`src/rtl/pim_isa_pkg.sv`:
```
// PIM ISA definitions shared by the dispatcher: opcodes, instruction field positions,
// dispatcher state encoding and the opcode classification record.
package pim_isa_pkg;

    localparam logic [5:0] OP_ADD   = 6'h00;
    localparam logic [5:0] OP_SUB   = 6'h01;
    localparam logic [5:0] OP_MUL   = 6'h02;
    localparam logic [5:0] OP_EAST  = 6'h05;
    localparam logic [5:0] OP_WEST  = 6'h06;
    localparam logic [5:0] OP_SOUTH = 6'h07;
    localparam logic [5:0] OP_NORTH = 6'h08;
    localparam logic [5:0] OP_HALT  = 6'h3F;

    // Instruction word layout: opcode | rd | rs1 | rs2 | (unused low bits)
    localparam int OPC_HI = 31;
    localparam int OPC_LO = 26;
    localparam int RD_HI  = 25;
    localparam int RD_LO  = 21;
    localparam int RS1_HI = 20;
    localparam int RS1_LO = 16;
    localparam int RS2_HI = 15;
    localparam int RS2_LO = 11;

    localparam logic [2:0] S_IDLE   = 3'd0;
    localparam logic [2:0] S_FETCH  = 3'd1;
    localparam logic [2:0] S_DECODE = 3'd2;
    localparam logic [2:0] S_LOAD   = 3'd3;
    localparam logic [2:0] S_FIRE   = 3'd4;
    localparam logic [2:0] S_WAIT   = 3'd5;
    localparam logic [2:0] S_HALTED = 3'd6;

    typedef struct packed {
        logic is_issue;
        logic is_halt;
        logic is_illegal;
    } op_class_t;

endpackage

```
`src/rtl/pim_op_classify.sv`:
```
// Combinational opcode classifier: exactly one of issue/halt/illegal is set per opcode.
module pim_op_classify
    import pim_isa_pkg::*;
(
    input  logic [5:0] opcode,
    output op_class_t  cls
);

    always_comb begin
        cls = '0;
        case (opcode)
            OP_ADD, OP_SUB, OP_MUL,
            OP_EAST, OP_WEST, OP_SOUTH, OP_NORTH: cls.is_issue = 1'b1;
            OP_HALT:                              cls.is_halt  = 1'b1;
            default:                              cls.is_illegal = 1'b1;
        endcase
    end

endmodule

```
`src/rtl/pim_instr_dispatcher.sv`:
```
// Program sequencer for the bit-sliced PIM controller: fetch, decode, load, fire, wait.
// Optional watchdog on the WAIT state is enabled with `define PIM_DISPATCH_WDOG_EN.
module pim_instr_dispatcher
    import pim_isa_pkg::*;
#(
    parameter int IMEM_AW = 10,
    parameter int LENGTH  = 32,
    parameter int TIMEOUT = LENGTH * 128
) (
    input  logic               clk,
    input  logic               reset,
    input  logic               run,
    input  logic [IMEM_AW-1:0] base_pc,
    output logic               imem_rd_en,
    output logic [IMEM_AW-1:0] imem_addr,
    input  logic [31:0]        imem_rdata,
    output logic [31:0]        ctrl_instr,
    output logic               ctrl_rst_n,
    output logic               ctrl_start,
    input  logic               ctrl_done,
    output logic               busy,
    output logic               halted,
    output logic               illegal,
    output logic [IMEM_AW-1:0] pc,
`ifdef PIM_DISPATCH_WDOG_EN
    output logic               timeout_err,
`endif
    output logic [15:0]        instr_count
);

    logic [2:0] state;
    logic       wait_arm;
    op_class_t  cls;

`ifdef PIM_DISPATCH_WDOG_EN
    localparam int WDW = (TIMEOUT > 2) ? $clog2(TIMEOUT) : 1;
    logic [WDW-1:0] wdog;
`endif

    pim_op_classify u_classify (
        .opcode (imem_rdata[OPC_HI:OPC_LO]),
        .cls    (cls)
    );

    assign imem_rd_en = (state == S_FETCH);
    assign imem_addr  = pc;
    assign ctrl_rst_n = (state != S_LOAD);
    assign ctrl_start = (state == S_FIRE);
    assign halted     = (state == S_HALTED);
    assign busy       = (state != S_IDLE) && (state != S_HALTED);

    always_ff @(posedge clk) begin
        if (!reset) begin
            state       <= S_IDLE;
            pc          <= '0;
            ctrl_instr  <= '0;
            illegal     <= 1'b0;
            instr_count <= '0;
            wait_arm    <= 1'b0;
`ifdef PIM_DISPATCH_WDOG_EN
            timeout_err <= 1'b0;
            wdog        <= '0;
`endif
        end else begin
            case (state)
                S_IDLE, S_HALTED: begin
                    if (run) begin
                        pc          <= base_pc;
                        illegal     <= 1'b0;
                        instr_count <= '0;
`ifdef PIM_DISPATCH_WDOG_EN
                        timeout_err <= 1'b0;
`endif
                        state       <= S_FETCH;
                    end
                end
                S_FETCH: state <= S_DECODE;
                S_DECODE: begin
                    ctrl_instr <= imem_rdata;
                    if (cls.is_halt) begin
                        state <= S_HALTED;
                    end else if (cls.is_illegal) begin
                        illegal <= 1'b1;
                        pc      <= pc + 1'b1;
                        state   <= S_FETCH;
                    end else begin
                        state <= S_LOAD;
                    end
                end
                S_LOAD: state <= S_FIRE;
                S_FIRE: begin
                    if (instr_count != 16'hFFFF) instr_count <= instr_count + 16'd1;
                    wait_arm <= 1'b0;
`ifdef PIM_DISPATCH_WDOG_EN
                    wdog     <= '0;
`endif
                    state    <= S_WAIT;
                end
                S_WAIT: begin
                    // A done seen on the first WAIT cycle belongs to the previous op.
                    wait_arm <= 1'b1;
                    if (wait_arm && ctrl_done) begin
                        pc    <= pc + 1'b1;
                        state <= S_FETCH;
                    end
`ifdef PIM_DISPATCH_WDOG_EN
                    else if (wdog == WDW'(TIMEOUT - 1)) begin
                        timeout_err <= 1'b1;
                        state       <= S_HALTED;
                    end else begin
                        wdog <= wdog + 1'b1;
                    end
`endif
                end
                default: state <= S_IDLE;
            endcase
        end
    end

endmodule
```
`config.mk`:
```
export PLATFORM = asap7
export DESIGN_NAME = pim_instr_dispatcher
export DESIGN_NICKNAME = d
export VERILOG_FILES = /design/src/rtl/pim_isa_pkg.sv /design/src/rtl/pim_op_classify.sv /design/src/rtl/pim_instr_dispatcher.sv
export SDC_FILE = /design/constraint.sdc
export NUM_CORES = 1
export LEC_CHECK = 0
export BUFFER_PORTS_ARGS = -buffer_cell BUFx2_ASAP7_75t_R
export CORE_MARGIN = 1.5
export CORE_UTILIZATION = 35
export CORNER = BC
export DETAILED_ROUTE_END_ITERATION = 7
export GPL_TIMING_DRIVEN = 1
export SLEW_MARGIN = 20
export SYNTH_ARGS = -nofsm -noshare
export SYNTH_HDL_FRONTEND = slang
export SYNTH_SLANG_ARGS = --single-unit
```
`constraint.sdc`:
```
# times in ps, capacitances in fF
create_clock -name clk -period 280 [get_ports clk]
set_input_delay 28 -clock clk [delete_from_list [all_inputs] [get_ports clk]]
set_output_delay 28 -clock clk [all_outputs]
set_load 2 [all_outputs]
```
==> results.py, run 1 <==
metrics = {
    "critical_path": {
        "critPathRequiredTime_ps": 325,
        "path_class": "reg2reg",
        "end_kind": "register",
        "path_buf_inv": 1,
        "crit_path_max_incr_delay_ps": 60,
        "crit_path_top_delay_cell": "DFFHQNx1",
        "critPathArrivalTime_ps": 295,
        "worstPathMaxFanout": 13,
        "cp_top_family": "compound AO/OA/AOI/OAI gates",
        "path_cells": "INVx2, OR3x1, AND2x4, AO221x1, AO21x1, AO32x1",
        "critPathLaunchType": "register",
    },
    "yosys": {
        "synth_top_area_cell": "DFFHQNx1",
        "syn_area_per_cell_um2": 0.120,
        "netlist_instances": 396,
        "ys_seq_area_share_pct": 38.5,
        "synth-async-reset-ratio_pct": 0,
        "synthFlopType": "DFFHQNx1",
        "syn_nets": 442,
        "synthTopCellsByArea": "DFFHQNx1 39%, OA211x2 8.8%, OR2x2 6.4%",
        "yosysTopAreaCellShare_pct": 38.5,
        "synth_most_common_cell": "INVx1",
        "yosys_warnings": 1,
        "yosysUniqueCellTypes": 31,
        "syn_area_um2": 47.7,
        "ys_seq_elements": 63,
        "synthTopCellsByCount": "65 x INVx1, 63 x DFFHQNx1, 36 x OA211x2, 35 x OR2x2, 29 x BUFx2",
    },
    "timing": {
        "fin_worst_skew_ps": 2.50,
        "max_slew_margin_pct": 71.8,
        "fin_crit_sh_pct": 89.5,
        "period_minus_slack_ps": 251,
        "fin_tns_setup_ps": 0,
        "drv_slew": 0,
        "finalSetupViolations": 0,
        "worstMarginPinSlew_ps": 90.2,
        "fmax_ghz": 3.99,
        "rsz0062_at_grt": "false",
        "finalHoldViolCount": 0,
    },
    "power": {
        "seqPwrFrac_pct": 46.0,
        "clkPwrFrac_pct": 26.6,
        "leakage_uw": 0.0369,
        "powerDensity_nw_per_um2": 15200,
        "p_sw_share_pct": 29.2,
        "combPwrFrac_pct": 27.4,
        "internal-power_uw": 622,
        "power_uw": 880,
        "vdd_drop_max_uv": 4270,
        "power.switching_uw": 257,
    },
    "placement": {
        "hpwlAfterDp_um": 837,
        "placed_area_um2": 56.5,
        "io_buffers": 119,
        "placedCellCount": 570,
        "gp_congestion": 0.526,
    },
    "floorplan": {
        "initial_core_util_pct": 36.2,
        "core-area_um2": 132,
        "dieArea_um2": 215,
        "die_w_um": 14.7,
        "row_count": 42,
        "fp.dieH_um": 14.7,
        "ios": 120,
    },
    "layout": {
        "drive_above_1_share_pct": 50.3,
        "instances_no_fill": 585,
        "antenna_cells": 0,
        "nets": 543,
        "fin_util_pct": 44.1,
        "design_area_um2": 58.0,
        "syn_to_final_growth_pct": 21.6,
    },
    "clock_network": {
        "ctsHtreeMaxLevel": 3,
        "clock_latency_ps": 46,
        "clock_path_buffers": 2,
        "cts_root_buffer": "BUFx4",
        "cts_tree": "built",
        "post_cts_resized": 0,
        "cts.sinks": 63,
        "clkSlewWorstSetupHoldPaths_ps": 15,
        "cts_buffers": 9,
        "holdBufCountCts": 0,
        "postCtsSetupBuffers": 0,
    },
    "route": {
        "first_pass_iters": 4,
        "drc": 0,
        "via_count": 3883,
        "wirelength_mm": 1.14,
        "drtIter0Drc": 68,
        "drt-wirelength-per-cell_um": 1.94,
        "drtAntennaViolNets": 0,
        "via_per_inst": 6.64,
    },
    "global_route": {
        "grt_use_total_pct": 6.41,
        "grt_pass1_vias": 3556,
        "grt_pass1_wl_mm": 1.75,
        "grt_max_degree": 44,
        "overflow": 0,
    },
    "run": {
        "maxCapViolations": 0,
    },
    "outcome": {
        "status": "finished clean",
    },
    "hold_path": {
        "hold_path.class": "in2reg",
    },
}
==> final timing paths <==
path / from / cells past startpoint / slack, ps / end
worst min register to register: instr_count[12]$_SDFFE_PN0P_ / 1 / 43 / instr_count[12]$_SDFFE_PN0P_
worst min-delay path: imem_rdata[31] / 2 / 4 / ctrl_instr[31]$_SDFFE_PN0P_
worst max-delay path: state[2]$_SDFFE_PN0P_ / 6 / 29 / imem_addr[0]$_SDFFE_PN0P_
worst max register to register: state[2]$_SDFFE_PN0P_ / 6 / 29 / imem_addr[0]$_SDFFE_PN0P_
==> power groups by stage <==
stage	registers (µW)	clock network [µW]	logic (µW)
detailed placement	417	0	243
global route	406	251	254
finish	405	234	241
CTS	405	240	244
global placement	417	0	242
floorplan	413	0	191
==> state kept, by name, indices dropped and copies added, names as in the netlist <==
register	cells
ctrl_instr	32
illegal	1
imem_addr	10
instr_count	16
state	3
wait_arm	1
==> cell type report <==
cell class              instances  area, µm²
repair buffers                123       9.08
multi-input cells             231       23.5
clock buffers                  15       1.49
fillers                       734       73.6
inverters                      69       3.08
well taps                      84       2.45
flip-flops and latches         63       18.4
==> cells in the final DEF (no fill, tap or decap), drive strengths merged, types with 6 or more instances in the layout <==
cell,netlist,final
OR3,14,14
OR2,35,35
OR4,6,6
AND2,20,20
AO32,21,21
AND3,11,11
INV,69,69
NAND2,12,12
DFFHQN,63,63
NOR2,11,11
AO21,26,26
OA211,36,36
OA21,16,16
BUF,33,138
==> layer usage <==
metal	up-vias	GRT usage (%)	wire (µm)
M1	1547	-	-
M6	0	0	0
M3	235	11.5	495
M2	2005	13.5	439
M7	-	0	0
M5	0	3.98	100
M4	96	2.69	100
==> logic make-up after synthesis <==
group	Yosys count	share of synthesized area, %
AO/OA/AOI/OAI	111	25.9
XOR/XNOR	1	0.367
flip-flops	63	38.5
buffers and inverters	102	12.1
AND/OR/NAND/NOR	119	23.1
==> stage by stage <==
| stage | hold WS (ps) | setup slack (ps) |
|---|---|---|
| 2_1_floorplan | 39.1 | 75.5 |
| 3_3_place_gp | 42.3 | 31.2 |
| 3_5_place_dp | 42.6 | 25.6 |
| 4_1_cts | 2.06 | 31.3 |
| 5_1_grt | 0.363 | 23.3 |
| 6_report | 4.32 | 29.5 |
(Power assumes the default switching activity.)
==> run 2, diff against run 1 <==
CORE_MARGIN = 3   (was 1.5)
==> run 2 against run 1 <==
First-iteration DRC count increased by 56%; sequential power about the same; design area increased by 0.20%; die area increased by 45%; largest cell class unchanged.
==> results.py, run 2 (synthesis results as in run 1) <==
metrics = {
    "outcome": {
        "status": "finished clean",
    },
    "timing": {
        "drv_slew": 0,
        "rsz0062_at_grt": "false",
        "fin_tns_setup_ps": 0,
        "max_slew_margin_pct": 68.5,
        "finalSetupViolations": 0,
        "worstMarginPinSlew_ps": 101,
        "fmax_ghz": 4.17,
        "finalHoldViolCount": 0,
        "fin_crit_sh_pct": 85.6,
        "period_minus_slack_ps": 240,
        "fin_worst_skew_ps": 3.00,
    },
    "run": {
        "maxCapViolations": 0,
    },
    "critical_path": {
        "path_cells": "INVx2, OR3x1, INVx2, BUFx2",
        "crit_path_start": "state[1]$_SDFFE_PN0P_",
        "critPathRequiredTime_ps": 252,
        "worstPathMaxFanout": 19,
        "critPathArrivalTime_ps": 212,
        "crit_path_max_incr_delay_ps": 59,
        "path_class": "reg2out",
        "critPathLaunchType": "register",
        "end_kind": "output port",
        "crit_path_top_delay_cell": "DFFHQNx1",
        "crit_top_cell": "INVx2",
        "timing.rr.start": "state[1]$_SDFFE_PN0P_",
    },
    "route": {
        "drc": 0,
        "via_per_inst": 6.62,
        "first_pass_iters": 4,
        "drtAntennaViolNets": 0,
        "via_count": 3875,
        "drtIter0Drc": 106,
        "drt-wirelength-per-cell_um": 2.27,
        "wirelength_mm": 1.33,
    },
    "clock_network": {
        "ctsHtreeMaxLevel": 3,
        "clock_path_buffers": 2,
        "clock_latency_ps": 47,
        "cts_buffers": 9,
        "cts_root_buffer": "BUFx4",
        "post_cts_resized": 0,
        "cts_tree": "built",
        "clkSlewWorstSetupHoldPaths_ps": 16,
        "cts.sinks": 63,
    },
    "placement": {
        "hpwlAfterDp_mm": 1.03,
        "gp_congestion": 0.545,
        "placed_area_um2": 56.5,
        "io_buffers": 119,
    },
    "floorplan": {
        "core-area_um2": 132,
        "die_w_um": 17.7,
        "fp.dieH_um": 17.7,
        "dieArea_um2": 312,
        "initial_core_util_pct": 36.2,
        "ios": 120,
        "row_count": 42,
    },
    "global_route": {
        "overflow": 0,
        "grt_use_total_pct": 5.07,
        "grt_max_degree": 41,
        "grt_pass1_vias": 3682,
        "grt_pass1_wl_mm": 1.99,
    },
    "hold_path": {
        "hold_path.class": "in2reg",
        "hp-start": "imem_rdata[30]",
    },
    "layout": {
        "syn_to_final_growth_pct": 21.9,
        "design_area_um2": 58.1,
        "final_common_cell": "BUFx2",
        "fin_util_pct": 44.2,
        "largest_reg_flops": 32,
        "nets": 544,
        "top_register": "ctrl_instr",
        "drive_above_1_share_pct": 50.3,
        "antenna_cells": 0,
        "final_cell_mix": "122 x BUFx2, 65 x INVx1, 63 x DFFHQNx1",
    },
    "power": {
        "internal-power_uw": 634,
        "seqPwrFrac_pct": 45.3,
        "leakage_uw": 0.0370,
        "powerDensity_nw_per_um2": 15400,
        "clkPwrFrac_pct": 27.5,
        "vdd_drop_max_uv": 4170,
        "combPwrFrac_pct": 27.2,
        "power.switching_uw": 261,
        "p_sw_share_pct": 29.1,
    },
}
-- run 2: changes by cell type in the layout (fill, tap and decap cells not counted) --
cell    delta
BUFx12     +1
BUFx4f     -1
-- run 2: worst max-delay path: cells and delay by family, from the launching register on --
family	cells	cell delay, ps
simple gates	1	33
flops	1	59
buf+inv	3	68
-- run 2: through the flow --
step | worst slack (ps) | power [µW] | cells | hold WS (ps)
2_1_floorplan | 75.5 | 604 | 396 | 39.1
3_3_place_gp | 44.2 | 662 | 570 | 42.4
3_5_place_dp | 39.9 | 664 | 570 | 42.8
4_1_cts | 39.3 | 904 | 584 | 1.90
5_1_grt | 29.7 | 929 | 585 | 0.281
6_report | 40.4 | 894 | 585 | 3.54
-- run 2: routing by layer --
| layer | share of wire, % | GRT usage, % | routed length, µm | up-vias |
|---|---|---|---|---|
| M1 | - | - | - | 1549 |
| M2 | 34 | 9.15 | 446 | 2007 |
| M3 | 43 | 8.88 | 571 | 214 |
| M4 | 12 | 3.07 | 158 | 105 |
| M5 | 12 | 4.13 | 153 | 0 |
| M6 | 0 | 0 | 0 | 0 |
| M7 | 0 | 0 | 0 | - |
-- run 2: final cells by class --
cell class,count,area [µm²]
inverter,69,3.08
sequential,63,18.4
fill,722,73.5
tap,84,2.45
timing repair buffer,124,9.16
multi-input combinational,231,23.5
clock buffer,14,1.53
-- run 2: worst paths after layout --
| kind | to | slack (ps) | cells past startpoint |
|---|---|---|---|
| max | ctrl_start | 40 | 4 |
| min | ctrl_instr[30]$_SDFFE_PN0P_ | 4 | 2 |
| max reg2reg | instr_count[4]$_SDFFE_PN0P_ | 44 | 6 |
| min reg2reg | instr_count[12]$_SDFFE_PN0P_ | 43 | 1 |
-- run 2: timing repair --
action | CTS | global route
setup buffers | 0 | 0
setup endpoints to repair | 0 | 0
endpoints found under the hold margin | 0 | 1
hold buffers | 0 | 1
-- run 2: power groups by stage --
stage	combinational, µW	sequential (µW)	clock (µW)
4_1_cts	248	405	250
5_1_grt	258	406	264
2_1_floorplan	191	413	0
6_report	243	405	246
3_5_place_dp	247	417	0
3_3_place_gp	246	416	0
==> run 3, diff against run 2 <==
clock period = 216 ps   (was 280 ps; I/O delays follow)
==> run 3 against run 2 <==
Worst hold slack better by 0.66 ps; non-clock buffer count is 23 higher; core utilization increased by 2.2 points; first-iteration DRC count down 13%; routed wire length is 1.5% higher.
==> results.py, run 3 (synthesis results as in run 1) <==
metrics = {
    "outcome": {
        "status": "finished clean",
    },
    "power": {
        "p_sw_share_pct": 27.2,
        "power_uw": 1290,
        "internal-power_uw": 938,
        "leakage_uw": 0.0405,
        "combPwrFrac_pct": 26.1,
        "power.switching_uw": 350,
        "vdd_drop_max_uv": 5390,
        "clkPwrFrac_pct": 33.3,
        "seqPwrFrac_pct": 40.6,
        "powerDensity_nw_per_um2": 21100,
    },
    "timing": {
        "worstMarginPinSlew_ps": 68.7,
        "fin_worst_skew_ps": 2.66,
        "fin_tns_setup_ps": 0,
        "drv_slew": 0,
        "period_minus_slack_ps": 209,
        "finalSetupViolations": 0,
        "fmax_ghz": 4.80,
        "rsz0062_at_grt": "false",
        "finalHoldViolCount": 0,
        "fin_crit_sh_pct": 96.5,
        "max_slew_margin_pct": 78.5,
    },
    "route": {
        "m3WireLength_um": 600,
        "drt-wirelength-per-cell_um": 2.22,
        "first_pass_iters": 4,
        "wl_m4_um": 156,
        "m2_length_um": 460,
        "drc": 0,
        "wirelength_mm": 1.35,
        "via_count": 3953,
        "drtIter0Drc": 92,
        "via_per_inst": 6.49,
        "drtAntennaViolNets": 0,
    },
    "layout": {
        "antenna_cells": 0,
        "top_register": "ctrl_instr",
        "drive_above_1_share_pct": 53.0,
        "largest_reg_flops": 32,
        "nets": 567,
        "syn_to_final_growth_pct": 27.9,
        "final_cell_mix": "125 x BUFx2, 65 x INVx1, 62 x DFFHQNx1",
        "fin_util_pct": 46.3,
        "nFillCells": 723,
        "final_common_cell": "BUFx2",
        "instances_no_fill": 609,
    },
    "critical_path": {
        "cp_top_family": "buffers and inverters",
        "crit_end": "ctrl_start",
        "end_kind": "output port",
        "crit_path_top_delay_cell": "DFFHQNx1",
        "critPathRequiredTime_ps": 194,
        "crit_top_cell": "INVx2",
        "reg2reg_depth": 7,
        "critPathLaunchType": "register",
        "rr_endpoint": "imem_addr[2]$_SDFFE_PN0P_",
        "crit_path_start": "state[0]$_SDFFE_PN0P_",
        "crit_path_max_incr_delay_ps": 46,
        "path_buf_inv": 4,
        "timing.rr.start": "state[2]$_SDFFE_PN0P_",
        "critPathArrivalTime_ps": 187,
        "cp_num_cells": 5,
        "worstPathMaxFanout": 18,
        "path_cells": "INVx2, OR3x1, INVx2, BUFx4f, BUFx2",
        "path_class": "reg2out",
        "r2r_setup_slack_ps": 9,
    },
    "clock_network": {
        "cts_root_buffer": "BUFx4",
        "cts_buffers": 9,
        "clock_latency_ps": 47,
        "ctsHtreeMaxLevel": 3,
        "cts.sinks": 63,
        "clkSlewWorstSetupHoldPaths_ps": 16,
        "clock_path_buffers": 2,
        "cts_tree": "built",
    },
    "placement": {
        "gp_congestion": 0.551,
        "hpwlAfterDp_mm": 1.07,
        "placedCellCount": 585,
        "io_buffers": 119,
    },
    "hold_path": {
        "hold_path.class": "in2reg",
    },
    "floorplan": {
        "dieArea_um2": 312,
        "core-area_um2": 132,
        "ios": 120,
        "initial_core_util_pct": 36.2,
        "row_count": 42,
        "die_w_um": 17.7,
        "fp.dieH_um": 17.7,
    },
    "global_route": {
        "grt_pass1_wl_mm": 2.07,
        "overflow": 0,
        "grt_use_total_pct": 5.17,
        "grt_max_degree": 33,
        "grt_pass1_vias": 3738,
    },
    "run": {
        "maxCapViolations": 0,
    },
}
-- run 3: cell types whose count changed in the layout (fill, tap and decap cells not counted), moves of 3 or more --
| cell | delta |
|---|---|
| BUFx6f | +3 |
| BUFx2 | +3 |
| BUFx3 | +14 |
| BUFx12 | +4 |
-- run 3: repair_timing --
| item | in CTS | in global routing |
|---|---|---|
| hold buffers | 6 | 0 |
| setup buffers | 2 | 1 |
| hold endpoints to repair | 6 | 0 |
| cloned | 0 | 0 |
| setup endpoints to repair | 1 | 8 |
| gates resized for setup | 1 | 2 |
-- run 3: final cells by class --
type	instances	area, µm²	share of cell area (%)
repair buffers	147	11.3	18.5
flip-flops and latches	63	18.4	30.2
inverters	69	3.08	5.05
well taps	84	2.45	4.02
clock buffers	15	2.20	3.61
multi-input cells	231	23.6	38.6
-- run 3: power groups by stage --
stage               Clock, µW  Sequential [µW]  Combinational, µW
floorplan                   0              535                247
global placement            0              540                328
detailed placement          0              540                330
CTS                       437              523                338
global route              452              525                356
finish                    429              523                336
-- run 3: worst register-to-register path: stages (launching register included) --
cell and delay (ps):
DFFHQNx1 53, INVx2 16, OR3x1 32, AND2x4 20, BUFx3 20, OR4x1 32
AOI21x1 9, OA21x2 17
-- run 3: worst min-delay path by stage --
stage	startpoint	to	slack (ps)	depth (start not counted)
finish	base_pc[5]	imem_addr[5]$_SDFFE_PN0P_	4	3
global route	base_pc[9]	imem_addr[9]$_SDFFE_PN0P_	0.3	3
CTS	base_pc[9]	imem_addr[9]$_SDFFE_PN0P_	2	3
detailed placement	instr_count[11]$_SDFFE_PN0P_	instr_count[11]$_SDFFE_PN0P_	42	1
global placement	instr_count[11]$_SDFFE_PN0P_	instr_count[11]$_SDFFE_PN0P_	42	1
floorplan	imem_rdata[26]	ctrl_instr[26]$_SDFFE_PN0P_	33	1
-- run 3: through the flow --
stage | setup WS [ps] | cell area, µm² | hold WS [ps]
final | 7.46 | 61.0 | 4.21
after global routing | 0.398 | 61.0 | 0.272
after CTS | 4.45 | 60.8 | 2.19
after detailed placement | -4.44 | 58.0 | 42.3
after global placement | -0.664 | 58.0 | 42.1
after floorplan | 11.5 | 47.7 | 32.7
-- run 3: layer usage --
metal	part of all wire, %	vias to the layer above	GRT usage [%]
M7	0	-	0
M2	34	2021	9.70
M3	44	229	9.47
M6	0	0	0
M4	12	108	2.81
M1	-	1595	-
M5	9.9	0	3.59
